This design was run with modified .lib files in place of the original ASAP7 PDK's. Gate delays, capacitances and power were changed (see the excerpt below), so these are not the results of the original ASAP7. The PDK's .lef, .gds and wire RC files are unchanged.

==> src/rtl/pc_sequencer_if.sv <==
// Memory handshake bundle between the instruction sequencer and the memory port.
// The sequencer is the master and raises requests; memory answers with a single-cycle ack.
interface pc_sequencer_if #(
    parameter int WIDTH = 16
);
    logic             memReq;
    logic             memWe;
    logic             memSelPc;
    logic             memAck;
    logic [WIDTH-1:0] memRdata;

    modport master (
        output memReq,
        output memWe,
        output memSelPc,
        input  memAck,
        input  memRdata
    );

    modport slave (
        input  memReq,
        input  memWe,
        input  memSelPc,
        output memAck,
        output memRdata
    );
endinterface

==> src/rtl/pc_sequencer.sv <==
// Multicycle FETCH/DECODE/EXEC/MEM/WB sequencer for the 16-bit CR16-style core.
// It holds the IR and the branch decision, and drives the PC-ALU selects and the write strobes.
module pc_sequencer #(
    parameter int WIDTH = 16
) (
    input  logic             clk,
    input  logic             reset,
    input  logic             run,
    input  logic [4:0]       psrFlags,
    pc_sequencer_if.master   mem,
    output logic [WIDTH-1:0] ir,
    output logic             irWe,
    output logic             jumpEn,
    output logic             jalEn,
    output logic             branchEn,
    output logic             pcWe,
    output logic             linkWe,
    output logic             regWe,
    output logic             psrWe,
    output logic [2:0]       state
);

    typedef enum logic [2:0] {
        FETCH  = 3'd0,
        DECODE = 3'd1,
        EXEC   = 3'd2,
        MEM    = 3'd3,
        WB     = 3'd4
    } stateT;

    stateT            curState;
    logic [WIDTH-1:0] irReg;
    logic             taken;
    logic             fetchActive;

    logic [3:0] opHi;
    logic [3:0] opLo;
    logic [3:0] cond;
    logic       isBcond;
    logic       isJcond;
    logic       isJal;
    logic       isLoad;
    logic       isStor;
    logic       isAlu;
    logic       isCmp;
    logic       condMet;
    logic       fetchReq;
    logic       inWb;

    assign opHi = irReg[15:12];
    assign opLo = irReg[7:4];
    assign cond = irReg[11:8];

    assign isBcond = (opHi == 4'b1100);
    assign isJcond = (opHi == 4'b0100) && (opLo == 4'b1100);
    assign isJal   = (opHi == 4'b0100) && (opLo == 4'b1000);
    assign isLoad  = (opHi == 4'b0100) && (opLo == 4'b0000);
    assign isStor  = (opHi == 4'b0100) && (opLo == 4'b0100);
    assign isAlu   = !(isBcond || isJcond || isJal || isLoad || isStor);
    assign isCmp   = ((opHi == 4'b0000) && (opLo == 4'b1011)) || (opHi == 4'b1011);

    // Condition codes over {N,Z,F,L,C}; only consulted in EXEC and then latched into taken.
    always_comb begin
        condMet = 1'b0;
        case (cond)
            4'b0000: condMet = psrFlags[3];
            4'b0001: condMet = !psrFlags[3];
            4'b0010: condMet = psrFlags[0];
            4'b0011: condMet = !psrFlags[0];
            4'b0100: condMet = psrFlags[1];
            4'b0101: condMet = !psrFlags[1];
            4'b0110: condMet = psrFlags[4];
            4'b0111: condMet = !psrFlags[4];
            4'b1000: condMet = psrFlags[2];
            4'b1001: condMet = !psrFlags[2];
            4'b1010: condMet = !psrFlags[1] && !psrFlags[3];
            4'b1011: condMet = psrFlags[1] || psrFlags[3];
            4'b1100: condMet = !psrFlags[4] && !psrFlags[3];
            4'b1101: condMet = psrFlags[4] || psrFlags[3];
            4'b1110: condMet = 1'b1;
            default: condMet = 1'b0;
        endcase
    end

    // fetchActive keeps an issued fetch request alive even if run drops before the ack.
    assign fetchReq = (curState == FETCH) && (run || fetchActive);
    assign inWb     = (curState == WB);

    // Main sequencer; an asserted reset abandons any outstanding memory access.
    always_ff @(posedge clk or negedge reset) begin
        if (!reset) begin
            curState    <= FETCH;
            irReg       <= '0;
            taken       <= 1'b0;
            fetchActive <= 1'b0;
        end else begin
            case (curState)
                FETCH: begin
                    if (fetchReq && mem.memAck) begin
                        irReg       <= mem.memRdata;
                        fetchActive <= 1'b0;
                        curState    <= DECODE;
                    end else begin
                        fetchActive <= fetchReq;
                    end
                end
                DECODE: curState <= EXEC;
                EXEC: begin
                    taken    <= (isBcond || isJcond) && condMet;
                    curState <= (isLoad || isStor) ? MEM : WB;
                end
                MEM: begin
                    if (mem.memAck) begin
                        curState <= WB;
                    end
                end
                WB:      curState <= FETCH;
                default: curState <= FETCH;
            endcase
        end
    end

    // The memory-side outputs also see reset directly so they fall in the same instant it asserts.
    assign mem.memReq   = reset && (fetchReq || (curState == MEM));
    assign mem.memSelPc = reset && fetchReq;
    assign mem.memWe    = reset && (curState == MEM) && isStor;
    assign irWe         = reset && fetchReq && mem.memAck;

    assign psrWe    = (curState == EXEC) && isAlu;
    assign pcWe     = inWb;
    assign jalEn    = inWb && isJal;
    assign linkWe   = inWb && isJal;
    assign jumpEn   = inWb && isJcond && taken;
    assign branchEn = inWb && isBcond && taken;
    assign regWe    = inWb && ((isAlu && !isCmp) || isLoad);

    assign ir    = irReg;
    assign state = curState;

endmodule

==> src/flat_wrapper.sv <==
// flat-port wrapper written by rule: the top's interface ports become plain ports
module pc_sequencer_flat 
#(
    parameter int WIDTH = 16
)
  (clk, reset, run, psrFlags, ir, irWe, jumpEn, jalEn, branchEn, pcWe, linkWe, regWe, psrWe, state, mem_memReq, mem_memWe, mem_memSelPc, mem_memAck, mem_memRdata);
  pc_sequencer_if #(.WIDTH(WIDTH)) mem_i ();
  input  logic clk;
  input  logic reset;
  input  logic run;
  input  logic [4:0] psrFlags;
  output logic [WIDTH-1:0] ir;
  output logic irWe;
  output logic jumpEn;
  output logic jalEn;
  output logic branchEn;
  output logic pcWe;
  output logic linkWe;
  output logic regWe;
  output logic psrWe;
  output logic [2:0] state;
  output wire logic [$bits(mem_i.memReq)-1:0] mem_memReq;
  output wire logic [$bits(mem_i.memWe)-1:0] mem_memWe;
  output wire logic [$bits(mem_i.memSelPc)-1:0] mem_memSelPc;
  input wire logic [$bits(mem_i.memAck)-1:0] mem_memAck;
  input wire logic [$bits(mem_i.memRdata)-1:0] mem_memRdata;
  assign mem_memReq = mem_i.memReq;
  assign mem_memWe = mem_i.memWe;
  assign mem_memSelPc = mem_i.memSelPc;
  assign mem_i.memAck = mem_memAck;
  assign mem_i.memRdata = mem_memRdata;
  pc_sequencer #(.WIDTH(WIDTH)) u_core (.clk(clk), .reset(reset), .run(run), .psrFlags(psrFlags), .mem(mem_i), .ir(ir), .irWe(irWe), .jumpEn(jumpEn), .jalEn(jalEn), .branchEn(branchEn), .pcWe(pcWe), .linkWe(linkWe), .regWe(regWe), .psrWe(psrWe), .state(state));
endmodule
==> config.mk <==
export PLATFORM = asap7
export DESIGN_NAME = pc_sequencer_flat
export DESIGN_NICKNAME = d
export VERILOG_FILES = /design/src/rtl/pc_sequencer_if.sv /design/src/rtl/pc_sequencer.sv /design/src/flat_wrapper.sv
export SDC_FILE = /design/constraint.sdc
export NUM_CORES = 1
export LEC_CHECK = 0
export BUFFER_PORTS_ARGS = -buffer_cell BUFx2_ASAP7_75t_R
export CAP_MARGIN = 20
export CELL_PAD_IN_SITES_DETAIL_PLACEMENT = 1
export CELL_PAD_IN_SITES_GLOBAL_PLACEMENT = 1
export CORE_ASPECT_RATIO = 0.6
export CORE_MARGIN = 1
export CORE_UTILIZATION = 41
export CORNER = TC
export CTS_CLUSTER_DIAMETER = 20
export DETAILED_ROUTE_END_ITERATION = 8
export HOLD_SLACK_MARGIN = 10.0
export PLACE_DENSITY_LB_ADDON = 0.1
export SETUP_SLACK_MARGIN = 15.0
export SYNTH_ARGS = -nofsm -noshare
export SYNTH_HDL_FRONTEND = slang
export SYNTH_SLANG_ARGS = --single-unit
export TC_NLDM_LIB_FILES = /design/modified/asap7sc7p5t_AO_RVT_TT_nldm_211120.lib /design/modified/asap7sc7p5t_INVBUF_RVT_TT_nldm_220122.lib /design/modified/asap7sc7p5t_OA_RVT_TT_nldm_211120.lib /design/modified/asap7sc7p5t_SIMPLE_RVT_TT_nldm_211120.lib /design/modified/asap7sc7p5t_SEQ_RVT_TT_nldm_220123.lib
==> constraint.sdc <==
# times in ps, capacitances in fF
create_clock -name clk -period 515 [get_ports clk]
set_input_delay 51.5 -clock clk [delete_from_list [all_inputs] [get_ports clk]]
set_output_delay 51.5 -clock clk [all_outputs]
set_load 5 [all_outputs]
==> asap7_excerpts/config.mk <==
# From asap7/config.mk (excerpt)
# The design's config.mk overrides what is set with ?=.
export DONT_USE_CELLS          = *x1p*_ASAP7* *xp*_ASAP7*
export DONT_USE_CELLS          += SDF* ICG*
export PLACE_DENSITY ?= 0.60
export MIN_ROUTING_LAYER       ?= M2
export MIN_CLK_ROUTING_LAYER   ?= M4
export MAX_ROUTING_LAYER       ?= M7
==> asap7_excerpts/tech.lef <==
# From asap7/lef/asap7_tech_1x_201209.lef (excerpt)
LAYER M1
  TYPE ROUTING ;
  DIRECTION VERTICAL ;
  PITCH 0.036 ;
  WIDTH 0.018 ;
END M1
LAYER M2
  TYPE ROUTING ;
  DIRECTION HORIZONTAL ;
  WIDTH 0.018 ;
  PITCH 0.045 0.036 ;
END M2
LAYER M3
  TYPE ROUTING ;
  DIRECTION VERTICAL ;
  PITCH 0.036 ;
  WIDTH 0.018 ;
END M3
LAYER M4
  TYPE ROUTING ;
  DIRECTION HORIZONTAL ;
  PITCH 0.048 ;
  WIDTH 0.024 ;
END M4
LAYER M5
  TYPE ROUTING ;
  DIRECTION VERTICAL ;
  PITCH 0.048 ;
  WIDTH 0.024 ;
END M5
LAYER M6
  TYPE ROUTING ;
  DIRECTION HORIZONTAL ;
  PITCH 0.064 ;
  WIDTH 0.032 ;
END M6
LAYER M7
  TYPE ROUTING ;
  DIRECTION VERTICAL ;
  PITCH 0.064 ;
  WIDTH 0.032 ;
  TYPE ROUTING ;
  DIRECTION VERTICAL ;
END M7
# From asap7/lef/asap7sc7p5t_28_R_1x_220121a.lef (excerpt)
SITE asap7sc7p5t
  CLASS CORE ;
  SIZE 0.054 BY 0.270 ;
END asap7sc7p5t
==> asap7_excerpts/setRC.tcl <==
# From asap7/setRC.tcl (excerpt)
# kohm/um and fF/um, for estimates until the routed wires are extracted.
set_layer_rc -layer M2 -resistance 4.62311E-02 -capacitance 1.84542E-01
set_layer_rc -layer M3 -resistance 3.63251E-02 -capacitance 1.53955E-01
set_layer_rc -layer M4 -resistance 2.03083E-02 -capacitance 1.89434E-01
set_layer_rc -layer M5 -resistance 1.93005E-02 -capacitance 1.71593E-01
set_layer_rc -layer M6 -resistance 1.18619E-02 -capacitance 1.76146E-01
set_layer_rc -layer M7 -resistance 1.25311E-02 -capacitance 1.47030E-01
set_wire_rc -signal -resistance 3.23151E-02 -capacitance 1.73323E-01
set_wire_rc -clock -resistance 5.13971E-02 -capacitance 1.44549E-01
==> asap7_excerpts/modified/cells.lib <==
/* Modified .lib (not the original ASAP7 values) */
/* An excerpt, not the whole library; the values are the modified ones that the flow read. Cells:
   for some kinds of gate, the type with the most instances after synthesis of the first run. It
   also covers part of the worst setup path after layout of the first run. Delay tables are given
   for some arcs of that path, cut to the rows and columns near its slews and loads. The other
   tables are samples, cut to their first index points. All files have the units and conditions of
   the first. Other cells, attributes and tables are omitted. */
/* /design/modified/asap7sc7p5t_AO_RVT_TT_nldm_211120.lib (modified) */
library (asap7sc7p5t_AO_RVT_TT_nldm_211120) {
  delay_model : table_lookup;
  capacitive_load_unit (1,ff);
  leakage_power_unit : "1pW";
  time_unit : "1ps";
  voltage_unit : "1V";
  input_threshold_pct_fall : 50;
  input_threshold_pct_rise : 50;
  nom_voltage : 0.7;
  output_threshold_pct_fall : 50;
  output_threshold_pct_rise : 50;
  slew_lower_threshold_pct_fall : 10;
  slew_lower_threshold_pct_rise : 10;
  slew_upper_threshold_pct_fall : 90;
  slew_upper_threshold_pct_rise : 90;
  lu_table_template (delay_template_7x7_x1) {
    variable_1 : input_net_transition;
    variable_2 : total_output_net_capacitance;
  }
  power_lut_template (power_template_7x7_x1) {
    variable_1 : input_transition_time;
    variable_2 : total_output_net_capacitance;
  }
  cell (AO21x1_ASAP7_75t_R) {
    area : 0.08748;
    leakage_power () {
      value : 120.12;
    }
    pin (Y) {
      direction : output;
      function : "(A1 * A2) + (B)";
      timing () {
        related_pin : "A1";
        timing_sense : positive_unate;
        timing_type : combinational;
        cell_fall (delay_template_7x7_x1) {
          index_1 ("20, 40");
          index_2 ("0.72, 1.44");
          values ( \
            "27.1143, 30.4775", \
            "33.2108, 36.6885" \
          );
        }
      }
      internal_power () {
        related_pin : "B";
        when : "(!A1 * !A2)";
        rise_power (power_template_7x7_x1) {
          index_1 ("5, 10");
          index_2 ("0.72, 1.44, 2.88");
          values ( \
            "0.111179, 0.115639, 0.11929", \
            "0.106603, 0.110811, 0.114596" \
          );
        }
      }
    }
    pin (A1) {
      direction : input;
      capacitance : 0.594947;
    }
    pin (A2) {
      direction : input;
      capacitance : 0.609921;
    }
    pin (B) {
      direction : input;
      capacitance : 0.610689;
    }
  }
}
/* /design/modified/asap7sc7p5t_INVBUF_RVT_TT_nldm_220122.lib (modified) */
library (asap7sc7p5t_INVBUF_RVT_TT_nldm_211120) {
  lu_table_template (delay_template_7x7_x1) {
    variable_1 : input_net_transition;
    variable_2 : total_output_net_capacitance;
  }
  cell (BUFx2_ASAP7_75t_R) {
    area : 0.0729;
    leakage_power () {
      value : 147.34;
    }
    pin (Y) {
      direction : output;
      function : "A";
      timing () {
        related_pin : "A";
        timing_sense : positive_unate;
        timing_type : combinational;
        cell_fall (delay_template_7x7_x1) {
          index_1 ("5, 10");
          index_2 ("2.88, 5.76");
          values ( \
            "23.2391, 28.9229", \
            "25.0827, 30.7671" \
          );
        }
      }
    }
    pin (A) {
      direction : input;
      capacitance : 0.395366;
    }
  }
  cell (INVx1_ASAP7_75t_R) {
    area : 0.04374;
    leakage_power () {
      value : 62.4137;
    }
    pin (Y) {
      direction : output;
      function : "!A";
      timing () {
        related_pin : "A";
        timing_sense : negative_unate;
        timing_type : combinational;
        cell_rise (delay_template_7x7_x1) {
          index_1 ("5, 10");
          index_2 ("0.72, 1.44");
          values ( \
            "8.91022, 12.6952", \
            "11.2222, 14.9845" \
          );
        }
      }
    }
    pin (A) {
      direction : input;
      capacitance : 0.539337;
    }
  }
}
/* /design/modified/asap7sc7p5t_OA_RVT_TT_nldm_211120.lib (modified) */
library (asap7sc7p5t_OA_RVT_TT_nldm_211120) {
  lu_table_template (delay_template_7x7_x1) {
    variable_1 : input_net_transition;
    variable_2 : total_output_net_capacitance;
  }
  cell (OA21x2_ASAP7_75t_R) {
    area : 0.10206;
    leakage_power () {
      value : 172.487;
    }
    pin (Y) {
      direction : output;
      function : "(A1 * B) + (A2 * B)";
      timing () {
        related_pin : "A1";
        timing_sense : positive_unate;
        timing_type : combinational;
        cell_rise (delay_template_7x7_x1) {
          index_1 ("5, 10");
          index_2 ("1.44, 2.88");
          values ( \
            "31.5524, 37.0691", \
            "33.8274, 39.3404" \
          );
        }
      }
    }
    pin (A1) {
      direction : input;
      capacitance : 0.465935;
    }
    pin (A2) {
      direction : input;
      capacitance : 0.491308;
    }
    pin (B) {
      direction : input;
      capacitance : 0.481029;
    }
  }
}
/* /design/modified/asap7sc7p5t_SIMPLE_RVT_TT_nldm_211120.lib (modified) */
library (asap7sc7p5t_SIMPLE_RVT_TT_nldm_211120) {
  lu_table_template (delay_template_7x7_x1) {
    variable_1 : input_net_transition;
    variable_2 : total_output_net_capacitance;
  }
  power_lut_template (power_template_7x7_x1) {
    variable_1 : input_transition_time;
    variable_2 : total_output_net_capacitance;
  }
  cell (AND2x2_ASAP7_75t_R) {
    area : 0.08748;
    pin (Y) {
      direction : output;
      function : "(A * B)";
      timing () {
        related_pin : "B";
        timing_sense : positive_unate;
        timing_type : combinational;
        cell_fall (delay_template_7x7_x1) {
          index_1 ("10, 20");
          index_2 ("1.44, 2.88, 5.76");
          values ( \
            "27.1142, 31.1904, 38.1269", \
            "31.928, 35.9777, 42.9333" \
          );
        }
      }
    }
    pin (A) {
      direction : input;
      capacitance : 0.507492;
    }
    pin (B) {
      direction : input;
      capacitance : 0.552638;
    }
  }
  cell (AND3x1_ASAP7_75t_R) {
    area : 0.08748;
    leakage_power () {
      value : 77.5852;
    }
    pin (Y) {
      direction : output;
      function : "(A * B * C)";
      internal_power () {
        related_pin : "C";
        rise_power (power_template_7x7_x1) {
          index_1 ("5, 10");
          index_2 ("0.72, 1.44");
          values ( \
            "0.120187, 0.12543", \
            "0.116235, 0.121238" \
          );
        }
      }
    }
    pin (A) {
      direction : input;
      capacitance : 0.619243;
    }
    pin (B) {
      direction : input;
      capacitance : 0.580666;
    }
    pin (C) {
      direction : input;
      capacitance : 0.579904;
    }
  }
  cell (NAND2x1_ASAP7_75t_R) {
    area : 0.08748;
    leakage_power () {
      value : 114.044;
    }
    pin (Y) {
      direction : output;
      function : "(!A) + (!B)";
      timing () {
        related_pin : "A";
        timing_sense : negative_unate;
        timing_type : combinational;
        cell_rise (delay_template_7x7_x1) {
          index_1 ("5, 10, 20");
          index_2 ("0.72, 1.44, 2.88");
          values ( \
            "11.5186, 14.8088, 21.2263", \
            "13.4227, 16.8209, 23.217", \
            "17.4833, 20.8175, 27.2928" \
          );
        }
      }
    }
    pin (A) {
      direction : input;
      capacitance : 0.821852;
    }
    pin (B) {
      direction : input;
      capacitance : 0.821975;
    }
  }
  cell (NOR2x1_ASAP7_75t_R) {
    area : 0.08748;
    leakage_power () {
      value : 64.8296;
    }
    pin (Y) {
      direction : output;
      function : "(!A * !B)";
      timing () {
        related_pin : "A";
        timing_sense : negative_unate;
        timing_type : combinational;
        cell_rise (delay_template_7x7_x1) {
          index_1 ("5, 10, 20");
          index_2 ("0.72, 1.44, 2.88");
          values ( \
            "11.2054, 14.5927, 21.2658", \
            "13.0207, 16.4348, 23.1426", \
            "15.903, 19.702, 26.4458" \
          );
        }
      }
    }
    pin (A) {
      direction : input;
      capacitance : 0.841142;
    }
    pin (B) {
      direction : input;
      capacitance : 0.854431;
    }
  }
  cell (OR2x2_ASAP7_75t_R) {
    area : 0.08748;
    pin (Y) {
      direction : output;
      function : "(A) + (B)";
      timing () {
        related_pin : "B";
        timing_sense : positive_unate;
        timing_type : combinational;
        cell_fall (delay_template_7x7_x1) {
          index_1 ("40, 80");
          index_2 ("1.44, 2.88, 5.76");
          values ( \
            "55.5544, 61.359, 70.9251", \
            "69.5639, 75.6276, 85.4958" \
          );
        }
      }
    }
    pin (A) {
      direction : input;
      capacitance : 0.491515;
    }
    pin (B) {
      direction : input;
      capacitance : 0.505141;
    }
  }
  cell (OR3x1_ASAP7_75t_R) {
    area : 0.08748;
    leakage_power () {
      value : 134.35;
    }
    pin (Y) {
      direction : output;
      function : "(A) + (B) + (C)";
    }
    pin (A) {
      direction : input;
      capacitance : 0.573764;
    }
    pin (B) {
      direction : input;
      capacitance : 0.53647;
    }
    pin (C) {
      direction : input;
      capacitance : 0.536748;
    }
  }
  cell (TIEHIx1_ASAP7_75t_R) {
    area : 0.04374;
    leakage_power () {
      value : 0.797918;
    }
    pin (H) {
      direction : output;
      function : "1";
    }
  }
  cell (XNOR2x2_ASAP7_75t_R) {
    area : 0.16038;
    leakage_power () {
      value : 229.441;
    }
    pin (Y) {
      direction : output;
      function : "(A * B) + (!A * !B)";
      timing () {
        related_pin : "A";
        timing_sense : positive_unate;
        timing_type : combinational;
        when : "B";
        cell_rise (delay_template_7x7_x1) {
          index_1 ("5, 10, 20");
          index_2 ("1.44, 2.88, 5.76");
          values ( \
            "31.7286, 37.0833, 46.2789", \
            "33.4015, 38.7555, 47.953", \
            "36.6589, 41.9951, 51.1583" \
          );
        }
      }
    }
    pin (A) {
      direction : input;
      capacitance : 0.87539;
    }
    pin (B) {
      direction : input;
      capacitance : 0.846313;
    }
  }
}
/* /design/modified/asap7sc7p5t_SEQ_RVT_TT_nldm_220123.lib (modified) */
library (asap7sc7p5t_SEQ_RVT_TT_nldm_220123) {
  lu_table_template (delay_template_7x7) {
    variable_1 : input_net_transition;
    variable_2 : total_output_net_capacitance;
  }
  power_lut_template (passive_power_template_7x1) {
    variable_1 : input_transition_time;
  }
  cell (DFFASRHQNx1_ASAP7_75t_R) {
    area : 0.37908;
    leakage_power () {
      value : 265.471;
    }
    pin (QN) {
      direction : output;
      function : "IQN";
      timing () {
        related_pin : "CLK";
        timing_sense : non_unate;
        timing_type : rising_edge;
        cell_fall (delay_template_7x7) {
          index_1 ("20, 40, 80");
          index_2 ("2.88, 5.76");
          values ( \
            "82.4291, 97.741", \
            "88.8902, 104.207", \
            "98.262, 113.583" \
          );
        }
      }
    }
    pin (CLK) {
      direction : input;
      capacitance : 0.398093;
      internal_power () {
        when : "(!D * !RESETN * !SETN * !QN)";
        rise_power (passive_power_template_7x1) {
          index_1 ("5, 10");
          values ( \
            "0.355129, 0.351264" \
          );
        }
      }
    }
    pin (D) {
      direction : input;
      capacitance : 0.483044;
    }
    pin (RESETN) {
      direction : input;
      capacitance : 0.636219;
    }
    pin (SETN) {
      direction : input;
      capacitance : 0.928327;
    }
    ff (IQN,IQNN) {
      clear : "!SETN";
      clocked_on : "CLK";
      next_state : "!D";
      preset : "!RESETN";
    }
  }
}
Results with the modified .lib:
# Yosys cells after proc, flatten, opt, wreduce, memory -nomap -nowiden
# Cells that the tools add are included.
# totals
register_bits	21
input_bits	25
elab_cells	84
# classes
eq_ne	27
muxes	6
n_reduce_logical	47
# op_table
op	n
4-bit equality test (second input constant)	12
4-bit by 3-bit equality test with 1-bit output (second input constant)	6
1-bit logical AND	23
1-bit one-hot mux with 15 select lines	1
4-bit zero test	3
3-bit one-hot mux with 4 select lines	1
1-bit logical OR	11
3-bit two-way mux	3
4-bit by 2-bit equality test with 1-bit output (second input constant)	2
1-bit zero test	7
3-bit by 2-bit equality test with 1-bit output (second input constant)	2
4-bit by 1-bit equality test with 1-bit output (second input constant)	1
2-bit inequality test (second input constant)	2
2-bit AND reduction	2
3-bit by 1-bit equality test with 1-bit output (second input constant)	1
3-bit equality test (second input constant)	1
3-bit zero test	1
1-bit two-way mux	1

# Logic depth before layout (Yosys ltp)
# Gate-level depths: netlist of the first run.
# depth
word_depth	10
ltp_mapped	7
depth_no_buf	5

# Worst setup path before layout of the first run
# OpenSTA, ideal clock, no wires.
# synth_timing
path_kind	register -> output
start	register u_core.curState[2] (netlist: u_core.state[2])
end	output port linkWe
arrival_ps	342.7
t_required_ps	463.5
path_slack_ps	120.8
path_stages_with_launch	6
n_path_buf	2
path_cell_list	DFFASRHQNx1 > BUFx2 > INVx1 > AND3x1 > AND5x1 > BUFx2
# synth_between
elab_chain_cells	2
# synth_rtl
element	line_no	text
from (decl)	pc_sequencer.sv:31	stateT curState;
from (signal assigned)	pc_sequencer.sv:110	curState <= (isLoad || isStor) ? MEM : WB;
3-bit equality test	pc_sequencer.sv:87	assign inWb = (curState == WB);
named net pcWe	flat_wrapper.sv:17	output logic pcWe;
1-bit logical AND	--	
to (decl)	flat_wrapper.sv:18	output logic linkWe;
# The timed path passes the listed nets, and every way through them passes these cells.

# Worst setup path after layout of the first run
# layout_timing
start	register u_core.irReg[4] (netlist: u_core.ir[4])
end	output port regWe
# layout_between
elab_chain_cells	10
elab_cells_between_ends	20
classes_between	4 x eq/ne; 16 x reduce/logical
# layout_rtl
element	line_no	text
from (decl)	pc_sequencer.sv:32	logic [WIDTH-1:0] irReg;
from (signal assigned)	pc_sequencer.sv:100	irReg <= mem.memRdata;
4-bit equality test	pc_sequencer.sv:55	assign isJcond = (opHi == 4'b0100) && (opLo == 4'b1100);
1-bit logical AND	pc_sequencer.sv:55	
1-bit logical OR (4 in a row)	pc_sequencer.sv:59	assign isAlu = !(isBcond || isJcond || isJal || isLoad || isStor);
1-bit zero test	pc_sequencer.sv:59	
1-bit logical AND	pc_sequencer.sv:135	assign regWe = inWb && ((isAlu && !isCmp) || isLoad);
1-bit logical OR *	pc_sequencer.sv:135	
1-bit logical AND *	pc_sequencer.sv:135	
to (decl)	flat_wrapper.sv:19	output logic regWe;
# Mark *: on every way between the ends. The rest lies on a longest branch, timed or not.

# Cells and area after synthesis of the first run, for the excerpt's cell types
# synth_cells_by_type
cell_type	n	area_um2
AND3x1	24	2.100
DFFASRHQNx1	21	7.961
AO21x1	21	1.837
INVx1	17	0.744
BUFx2	11	0.802
AND2x2	7	0.612
OA21x2	5	0.510
XNOR2x2	4	0.642
OR3x1	4	0.350
NOR2x1	3	0.262
NAND2x1	2	0.175
OR2x2	2	0.175
TIEHIx1	1	0.044
types not in the excerpt (18)	22	2.566
all cells	144	18.779

# Slew, load and delay along the final worst setup path of the first run
# With extracted wires. A load is pins plus wire; the timer also models wire resistance, so a delay can differ from the table's value at that load.
# layout_launch
path_kind	register -> output
launch_clk_at_ps	48.5
# layout_arcs
cell_type	arc	edge_in_out	input_wire_delay_ps	input_transition_ps	fanout	load_fF	cell_delay_ps
DFFASRHQNx1	CLK -> QN	rise -> fall	0.0	36.0	3	3.44	90.5
OR2x2	B -> Y	fall -> fall	0.2	48.6	1	0.75	55.8
OR5x1	E -> Y	fall -> fall	0.1	16.7	1	0.88	81.5
AO21x1	A1 -> Y	fall -> fall	0.1	28.9	1	0.57	29.1
AO32x1	A3 -> Y	fall -> fall	0.0	10.4	1	0.64	34.4
AND2x2	B -> Y	fall -> fall	0.0	13.1	1	0.62	26.3
BUFx2	A -> Y	fall -> fall	0.1	9.8	1	5.15	29.3
# layout_path_end
arrival_ps	396.2
t_required_ps	463.5
path_slack_ps	67.3

Results with the modified .lib:
==> impl_metrics.tcl, run 1 <==
set metrics [dict create \
    clockBufferDepth 2 \
    die_w_um 10.74 \
    clock.fmax_mhz 2234 \
    status "finished clean" \
    cts_tree "done" \
    rows 19 \
    area_delta_synth_final_pct 29.35 \
    start_kind "flop" \
    slowest_delay_ps 90 \
    io_buffers 54 \
    insertion_delay_ps 49 \
    hp-class "input port to flop" \
    grt_pass1_wl_um 744 \
    place_congestion 0.5382 \
    num_io_pins 55 \
    period_share 0.8693 \
    tightest_slew_ps 142.7 \
    drive_gt1_frac 0.4009 \
    grt.total_usage 0.07667 \
    crit_slowest_cell "DFFASRHQNx1" \
    design_area_um2 24.29 \
    grt_max_degree 25 \
    initial_core_util 0.4211 \
    first_iter_violations 31 \
    ys_seq_elements 21 \
    finClkSkew_ps 3.824 \
    fp.dieH_um 7.242 \
    numCtsBuffers 3 \
    cts_root_buf "BUFx2" \
    ys_types 31 \
    post-cts-setup-buffers 0 \
    antennaDiodeCount 0 \
    fin_crit_ps 447.7 \
    cp.required_ps 464 \
    dieArea_um2 77.76 \
    synth_ff_type "DFFASRHQNx1" \
    avgSynthCellArea_um2 0.1304 \
    worst-path-max-fanout 3 \
    rsz0062_at_grt "false" \
    firstDrtPassIters 3 \
    async_flop_share 1.000 \
    cts_resized 0 \
    cp.arrival_ps 396 \
    power.density_nw_per_um2 15330 \
    cts_htree_levels 1 \
    vdd_drop_max_v 0.003457 \
    slew_headroom 0.5542 \
    place_ws_ps 129.3 \
    setup_viol 0 \
    m4_length_um 39 \
    placed_cell_area_um2 23.90 \
    cap_violations 0 \
    final_common_cell "BUFx2" \
    dr_total_vias 1619 \
    synthCells 144 \
    path_clk_slew_ps 36 \
    routed_wl_um 461 \
    final_core_util 0.5446 \
    final_antenna_net_count 0 \
    rrSetupSlack_ps 131 \
    layout.nets 238 \
    path_cells "OR2x2, OR5x1, AO21x1, AO32x1, AND2x2, BUFx2" \
    core_um2 44.60 \
    clock-sinks 21 \
    power.total_w 0.0003723 \
    first_global_vias 1600 \
    critPathCaptureType "output port" \
    setup_slack_ps 67.29 \
    yosysWarnings 1 \
    final_hold_viol_count 0 \
    m2_length_um 178 \
    p_leak_nw 16.44 \
    dp_hpwl_um 367.6 \
    synth_area_um2 18.78 \
    overflow 0 \
    ys_seq_area_frac 0.4239 \
    finalSetupTns_ps 0 \
    routed_via_density 6.476 \
    wire_per_inst_um 1.844 \
    m3_length_um 213 \
    cts-hold-fix-buffers 1 \
    maxSlewViolCount 0 \
    drc 0 \
    mostFrequentLayoutCells "BUFx2, AND3x1, AO21x1, DFFASRHQNx1, TIEHIx1" \
    critPathKind "flop to output port" \
]
## flip-flops by register name (all words and copies together) (netlist names)
signal	count
u_core.ir	16
u_core.state	3
u_core.fetchActive	1
u_core.taken	1
## area by class of cell
cell class              instances  area [µm²]
inverters                      20      0.9623
well taps                      38       1.108
repair buffers                 56       4.097
tie cells                      21      0.9185
multi-input cells              90       8.923
flip-flops and latches         21       7.961
clock buffers                   4      0.3208
fillers                       341       20.31
## per-layer routing
metal | vias to the layer above | global-route usage | share of wire
M1 | 603 | - | -
M2 | 865 | 0.1675 | 0.39
M3 | 114 | 0.1492 | 0.46
M4 | 37 | 0.02963 | 0.085
M5 | 0 | 0.03217 | 0.063
M6 | 0 | 0 | 0
M7 | - | 0 | 0
## critical path, delay by kind of cell, from the launching register on
family                 cells  cell delay, ps
DFF                        1              90
AOI/OAI and AO/OA          2              64
buffers and inverters      1              29
and+or+nand+nor            3             163
## cells by family (layout without fill, tap and decap cells)
group,Yosys count,count (layout),synth area share
buf+inv,32,80,0.09860
xor+xnor,4,4,0.03416
simple gates,51,51,0.2516
compound gates,35,35,0.1894
flops,21,21,0.4239
other cells,1,21,0.002329
## final timing paths
| kind | from | to | cells after the start |
|---|---|---|---|
| worst max-delay path | u_core.ir[4]$_DFFE_PN0P_ | regWe | 6 |
| worst min-delay path | run | u_core.fetchActive$_DFFE_PN0P_ | 3 |
| worst max register to register | u_core.state[0]$_DFFE_PN0P_ | u_core.ir[10]$_DFFE_PN0P_ | 5 |
| worst min register to register | u_core.ir[3]$_DFFE_PN0P_ | u_core.ir[3]$_DFFE_PN0P_ | 2 |
| max in group asynchronous | reset | u_core.ir[10]$_DFFE_PN0P_ | 2 |
| min in group asynchronous | reset | u_core.ir[2]$_DFFE_PN0P_ | 2 |
## report_power, final
| group | switching (W) | leakage, nW | internal [W] |
|---|---|---|---|
| logic | 0.000122 | 12.9 | 0.0000987 |
| clock network | 0.0000133 | 0.350 | 0.00000974 |
| registers | 0.0000233 | 3.23 | 0.000106 |
## per-stage QoR
step,hold slack (ps),instances
finish,19.60,250
global placement,66.23,245
floorplan,27.37,164
global route,18.60,250
detailed placement,67.01,245
CTS,18.52,250
## synthesized netlist by cell type (2+ instances only)
library cell  count  share of area
AND2x2            7          0.033
AND3x1           24           0.11
AND5x1            2          0.012
AO21x1           21          0.098
AOI21x1           3          0.019
BUFx2            11          0.043
DFFASRHQNx1      21           0.42
INVx1            17          0.040
NAND2x1           2         0.0093
NOR2x1            3          0.014
OA21x2            5          0.027
OR2x2             2         0.0093
OR3x1             4          0.019
OR5x1             2          0.012
XNOR2x2           4          0.034
(Power assumes the default switching activity.)
==> inputs of run 2 (changes only) <==
--- a/config.mk
+++ b/config.mk
@@ -7,2 +7,3 @@
 export LEC_CHECK = 0
+export ABC_AREA = 1
 export BUFFER_PORTS_ARGS = -buffer_cell BUFx2_ASAP7_75t_R
@@ -13,3 +14,3 @@
 export CORE_MARGIN = 1
-export CORE_UTILIZATION = 41
+export CORE_UTILIZATION = 43
 export CORNER = TC
@@ -19,2 +20,3 @@
 export PLACE_DENSITY_LB_ADDON = 0.1
+export RECOVER_POWER = 50
 export SETUP_SLACK_MARGIN = 15.0
--- a/constraint.sdc
+++ b/constraint.sdc
@@ -4,2 +4,2 @@
 set_output_delay 51.5 -clock clk [all_outputs]
-set_load 5 [all_outputs]
+set_load 2 [all_outputs]
Results with the modified .lib:
==> run 2 against run 1 <==
Sequential power hardly changed; largest power group unchanged; worst setup slack better by 28 ps; die area is 12% higher; fmax is 6.6% higher; count of clock-buffer cells in the layout is 1 lower; highest routed layer unchanged; first-iteration DRC count is 6.5% lower; clock skew is 1.1 ps higher; core utilization is 0.60 points higher; design area is 14% higher; clock power is 3% lower; area after synthesis is 22% higher.
==> impl_metrics.tcl, run 2 <==
set metrics [dict create \
    seqPwrFrac 0.361 \
    stdcell_count 289 \
    switchingPower_w 0.0001515 \
    synth_area_leaders "DFFASRHQNx1, NAND2x1, AND3x1, NOR2x1, AO21x1" \
    dr_total_vias 1717 \
    setup_slack_ps 94.99 \
    die_w_um 11.40 \
    drive_gt1_frac 0.3173 \
    mostFrequentLayoutCells "BUFx2, NAND2x1, INVx1" \
    tightest_slew_ps 135.4 \
    path_clk_slew_ps 38 \
    p_leak_nw 18.59 \
    cts_root_buf "BUFx2" \
    dieArea_um2 87.15 \
    fillers 398 \
    pwr-share-clk 0.064 \
    crit_buf_inv 3 \
    status "finished clean" \
    clock-sinks 21 \
    swShare 0.4342 \
    critPathKind "flop to output port" \
    worst-path-max-fanout 6 \
    hp-class "input port to async pin" \
    antennaDiodeCount 0 \
    layout.nets 275 \
    ys_types 31 \
    setup_viol 0 \
    fp.dieH_um 7.642 \
    place_inst 284 \
    start_kind "flop" \
    yosys.area.top_type "DFFASRHQNx1" \
    final_antenna_net_count 0 \
    synth_area_um2 22.82 \
    first_global_vias 1722 \
    rsz0062_at_grt "false" \
    ys_seq_area_frac 0.3489 \
    yosysWarnings 1 \
    firstDrtPassIters 3 \
    drc 0 \
    cts_htree_levels 1 \
    cts_tree "done" \
    ys_seq_elements 21 \
    crit_slowest_cell "DFFASRHQNx1" \
    synth_ff_type "DFFASRHQNx1" \
    grt_pass1_wl_um 794 \
    io_buffers 54 \
    path_cells "INVx1, NOR2x1, NAND2x1, INVx2, NAND2x1, NAND2x1, NOR2x1, AND3x2, BUFx2" \
    maxSlewViolCount 0 \
    area_delta_synth_final_pct 21.72 \
    final_hold_viol_count 0 \
    initial_core_util 0.4523 \
    cp.required_ps 464 \
    slew_headroom 0.5769 \
    num_io_pins 55 \
    avgSynthCellArea_um2 0.1254 \
    cp.arrival_ps 369 \
    wire_per_inst_um 1.678 \
    grt_max_degree 26 \
    synth.most_common_cell "NAND2x1" \
    largest_reg_flops 16 \
    combPwrFrac 0.574 \
    cts_resized 0 \
    cts-hold-fix-buffers 1 \
    period_share 0.8156 \
    first_iter_violations 29 \
    path_delay_family "simple AND/OR/NAND/NOR gates" \
    synth_top_area_share 0.3489 \
    synthCells 182 \
    grt.total_usage 0.07026 \
    power.density_nw_per_um2 12560 \
    finalSetupTns_ps 0 \
    core_um2 50.45 \
    cap_violations 0 \
    fin_crit_ps 420.0 \
    place_congestion 0.5414 \
    final_common_cell "BUFx2" \
    clock.fmax_mhz 2381 \
    slowest_delay_ps 76 \
    insertion_delay_ps 51 \
    crit_top_cell "NAND2x1" \
    async_flop_share 1.000 \
    p_int_w 0.0001974 \
    numCtsBuffers 3 \
    place_ws_ps 149.8 \
    critPathCaptureType "output port" \
    dp_hpwl_um 406.3 \
    routed_via_density 5.941 \
    clockBufferDepth 2 \
    finClkSkew_ps 4.887 \
    vdd_drop_max_v 0.003765 \
    rows 20 \
    routed_wl_um 485 \
    overflow 0 \
    ys_top_cells_by_count "NAND2x1, DFFASRHQNx1, INVx1, AND3x1, NOR2x1" \
    post-cts-setup-buffers 0 \
]
run 2: changes by cell type after synthesis, moves of 7 or more:
cell     change
NAND2x1     +27
AO21x2       +8
NOR2x1      +11
AO21x1       -8
NAND3x1      +7
run 2: worst paths after layout:
path	slack [ps]	depth (start not counted)	end	startpoint
max reg2reg	148	5	u_core.ir[2]$_DFFE_PN0P_	u_core.state[0]$_DFFE_PN0P_
max	95	9	psrWe	u_core.ir[15]$_DFFE_PN0P_
min	19	2	u_core.taken$_DFFE_PN0P_	reset
min reg2reg	82	2	u_core.ir[1]$_DFFE_PN0P_	u_core.ir[1]$_DFFE_PN0P_
min in group clk	30	3	u_core.ir[8]$_DFFE_PN0P_	mem_memRdata[8]
max in group asynchronous	468	2	u_core.ir[10]$_DFFE_PN0P_	reset
run 2: metrics by stage:
stage                     power [W]    util  hold WS [ps]  cell area [µm²]
after floorplan           0.0003032       -         27.37            23.69
after global placement    0.0003304  0.5448         67.41            27.48
after detailed placement  0.0003322  0.5448         67.44            27.48
after CTS                 0.0003527  0.5523         20.00            27.86
after global routing      0.0003637  0.5506         19.34            27.77
final                     0.0003489  0.5506         18.68            27.77
run 2: logic make-up after synthesis:
logic type      synth area share
simple gates              0.3565
buf+inv                   0.1252
compound gates            0.1674
flops                     0.3489
other cells             0.001917
run 2: area by class of cell:
class	instances	area, µm²	share of cell area
Tap cell	40	1.166	0.04199
Multi-Input combinational cell	118	11.96	0.4304
Inverter	30	1.458	0.05249
Sequential cell	21	7.961	0.2866
Clock inverter	1	0.08748	0.003150
Timing Repair Buffer	55	4.010	0.1444
Tie cell	21	0.9185	0.03307
Clock buffer	3	0.2187	0.007874
run 2: power by group through the flow:
| stage | sequential (W) | combinational [W] | clock [W] |
|---|---|---|---|
| 2_1_floorplan | 0.000117 | 0.000186 | 0 |
| 3_3_place_gp | 0.000130 | 0.000201 | 0 |
| 3_5_place_dp | 0.000130 | 0.000202 | 0 |
| 4_1_cts | 0.000128 | 0.000203 | 0.0000222 |
| 5_1_grt | 0.000128 | 0.000212 | 0.0000236 |
| 6_report | 0.000126 | 0.000200 | 0.0000224 |
run 2: metal layers:
metal / vias to the layer above / wire [µm] / track usage
M1: 693 / - / -
M2: 896 / 217 / 0.1711
M7: - / 0 / 0
M4: 31 / 48 / 0.03411
M5: 0 / 20 / 0.01770
M3: 97 / 198 / 0.1229
M6: 0 / 0 / 0
==> inputs of run 3 (changes only) <==
- CORE_UTILIZATION: 43 -> 36
- clock period: 515 -> 385 ps (I/O delays scaled with it)
Results with the modified .lib:
==> run 3 against run 2 <==
Sequential power grew 29%; via count rose by 5.7%; clock power up 33%; total power up 45%; sequential share of layout area down 1.8 points; largest power group unchanged; critical path type unchanged; clock skew decreased by 0.14 ps.
==> impl_metrics.tcl, run 3 (synthesized netlist as in run 2, its figures left out) <==
set metrics [dict create \
    mostFrequentLayoutCells "BUFx2, NAND2x1, INVx1" \
    final_antenna_net_count 0 \
    drive_gt1_frac 0.3722 \
    dr_total_vias 1815 \
    crit_slowest_cell "DFFASRHQNx1" \
    grt_pass1_wl_um 822 \
    drc 0 \
    insertion_delay_ps 51 \
    cap_violations 0 \
    setup_viol 0 \
    hp-class "input port to flop" \
    first_iter_violations 16 \
    clockBufferDepth 2 \
    slowest_delay_ps 80 \
    cts_htree_levels 1 \
    first_global_vias 1698 \
    rsz0062_at_grt "true" \
    firstDrtPassIters 3 \
    overflow 0 \
    path_delay_family "simple AND/OR/NAND/NOR gates" \
    period_share 0.9545 \
    wire_per_inst_um 1.710 \
    power.density_nw_per_um2 17150 \
    design_area_um2 29.58 \
    cts_tree "done" \
    vdd_drop_max_v 0.005866 \
    final_core_util 0.4880 \
    num_io_pins 55 \
    final_hold_viol_count 0 \
    rows 22 \
    cp.arrival_ps 329 \
    slew_headroom 0.5741 \
    path_clk_slew_ps 40 \
    maxSlewViolCount 0 \
    rrSetupSlack_ps 76 \
    finalSetupTns_ps 0 \
    hold_ws_ps 17.40 \
    io_buffers 54 \
    die_w_um 12.28 \
    cp.required_ps 347 \
    area_delta_synth_final_pct 29.65 \
    crit_buf_inv 2 \
    p_leak_nw 21.03 \
    dieArea_um2 100.3 \
    routed_via_density 5.855 \
    fp.dieH_um 8.167 \
    tightest_slew_ps 136.3 \
    critPathCaptureType "output port" \
    worst-path-max-fanout 4 \
    grt_max_degree 22 \
    path_cells "INVx1, NAND2x1, AOI211x1, NOR2x1, AND3x2, BUFx2" \
    largest_reg_flops 16 \
    placed_cell_area_um2 27.77 \
    antennaDiodeCount 0 \
    dp_hpwl_um 408.6 \
    cts_root_buf "BUFx2" \
    routed_wl_um 530 \
    fin_crit_ps 367.5 \
    start_kind "flop" \
    layout.nets 292 \
    clock-sinks 21 \
    status "finished clean" \
    clock.fmax_mhz 2721 \
    initial_core_util 0.3764 \
    critPathKind "flop to output port" \
    final_common_cell "BUFx2" \
    numCtsBuffers 3 \
    grt.total_usage 0.06375 \
    core_um2 60.62 \
    fillers 466 \
    place_congestion 0.5516 \
    finClkSkew_ps 4.742 \
]
==> run 3: cell count changes in the layout (fill, tap and decap cells not counted), sizes merged <==
cell  before  now
BUF       58   75
==> run 3: what timing repair did <==
action	4_1_cts	5_1_grt
hold buffers	2	0
endpoints found under the setup margin	4	3
setup buffers	2	12
gates resized for setup	3	3
endpoints found under the hold margin	21	0
pin swaps	0	3
gates cloned	0	0
==> run 3: worst register-to-register path: cells and delay by family (launching register included) <==
family	cells	stage delay [ps]
buffers and inverters	1	14
flip-flops	1	85
AND/OR/NAND/NOR	3	144
AO/OA/AOI/OAI	1	48
==> run 3: cell type report <==
type / instances / area (µm²) / share of cell area
Tap cell: 44 / 1.283 / 0.04337
Multi-Input combinational cell: 118 / 12.07 / 0.4081
Inverter: 30 / 1.531 / 0.05175
Clock buffer: 3 / 0.2187 / 0.007393
Tie cell: 21 / 0.9185 / 0.03105
Clock inverter: 1 / 0.08748 / 0.002957
Sequential cell: 21 / 7.961 / 0.2691
Timing Repair Buffer: 72 / 5.511 / 0.1863
==> run 3: routing by layer <==
| layer | routed length, µm | vias to the layer above | track usage |
|---|---|---|---|
| M1 | - | 727 | - |
| M2 | 237 | 955 | 0.1609 |
| M3 | 214 | 102 | 0.1015 |
| M4 | 55 | 31 | 0.03514 |
| M5 | 22 | 0 | 0.01856 |
| M6 | 0 | 0 | 0 |
| M7 | 0 | - | 0 |
==> run 3: stage by stage <==
stage               total power, W  std cells  setup WS (ps)
finish                   0.0005074        310          17.52
global route             0.0005277        310          5.154
CTS                      0.0004852        298          4.260
detailed placement       0.0004488        290          58.24
global placement         0.0004474        290          59.53
floorplan                0.0004056        202          91.08
==> run 3: worst paths after layout <==
path | startpoint | end | cells past startpoint
worst max register to register | u_core.state[1]$_DFFE_PN0P_ | u_core.ir[5]$_DFFE_PN0P_ | 5
min in group asynchronous | reset | u_core.state[2]$_DFFE_PN0P_ | 3
max in group asynchronous | reset | u_core.ir[7]$_DFFE_PN0P_ | 3
worst max-delay path | u_core.ir[6]$_DFFE_PN0P_ | psrWe | 6
worst min-delay path | mem_memRdata[12] | u_core.ir[12]$_DFFE_PN0P_ | 3
worst min register to register | u_core.ir[2]$_DFFE_PN0P_ | u_core.ir[2]$_DFFE_PN0P_ | 2
==> run 3: power breakdown <==
| part | switching, W | internal [W] |
|---|---|---|
| combinational | 0.000167 | 0.000149 |
| sequential | 0.0000259 | 0.000136 |
| clock | 0.0000198 | 0.0000101 |
| total | 0.000212 | 0.000295 |
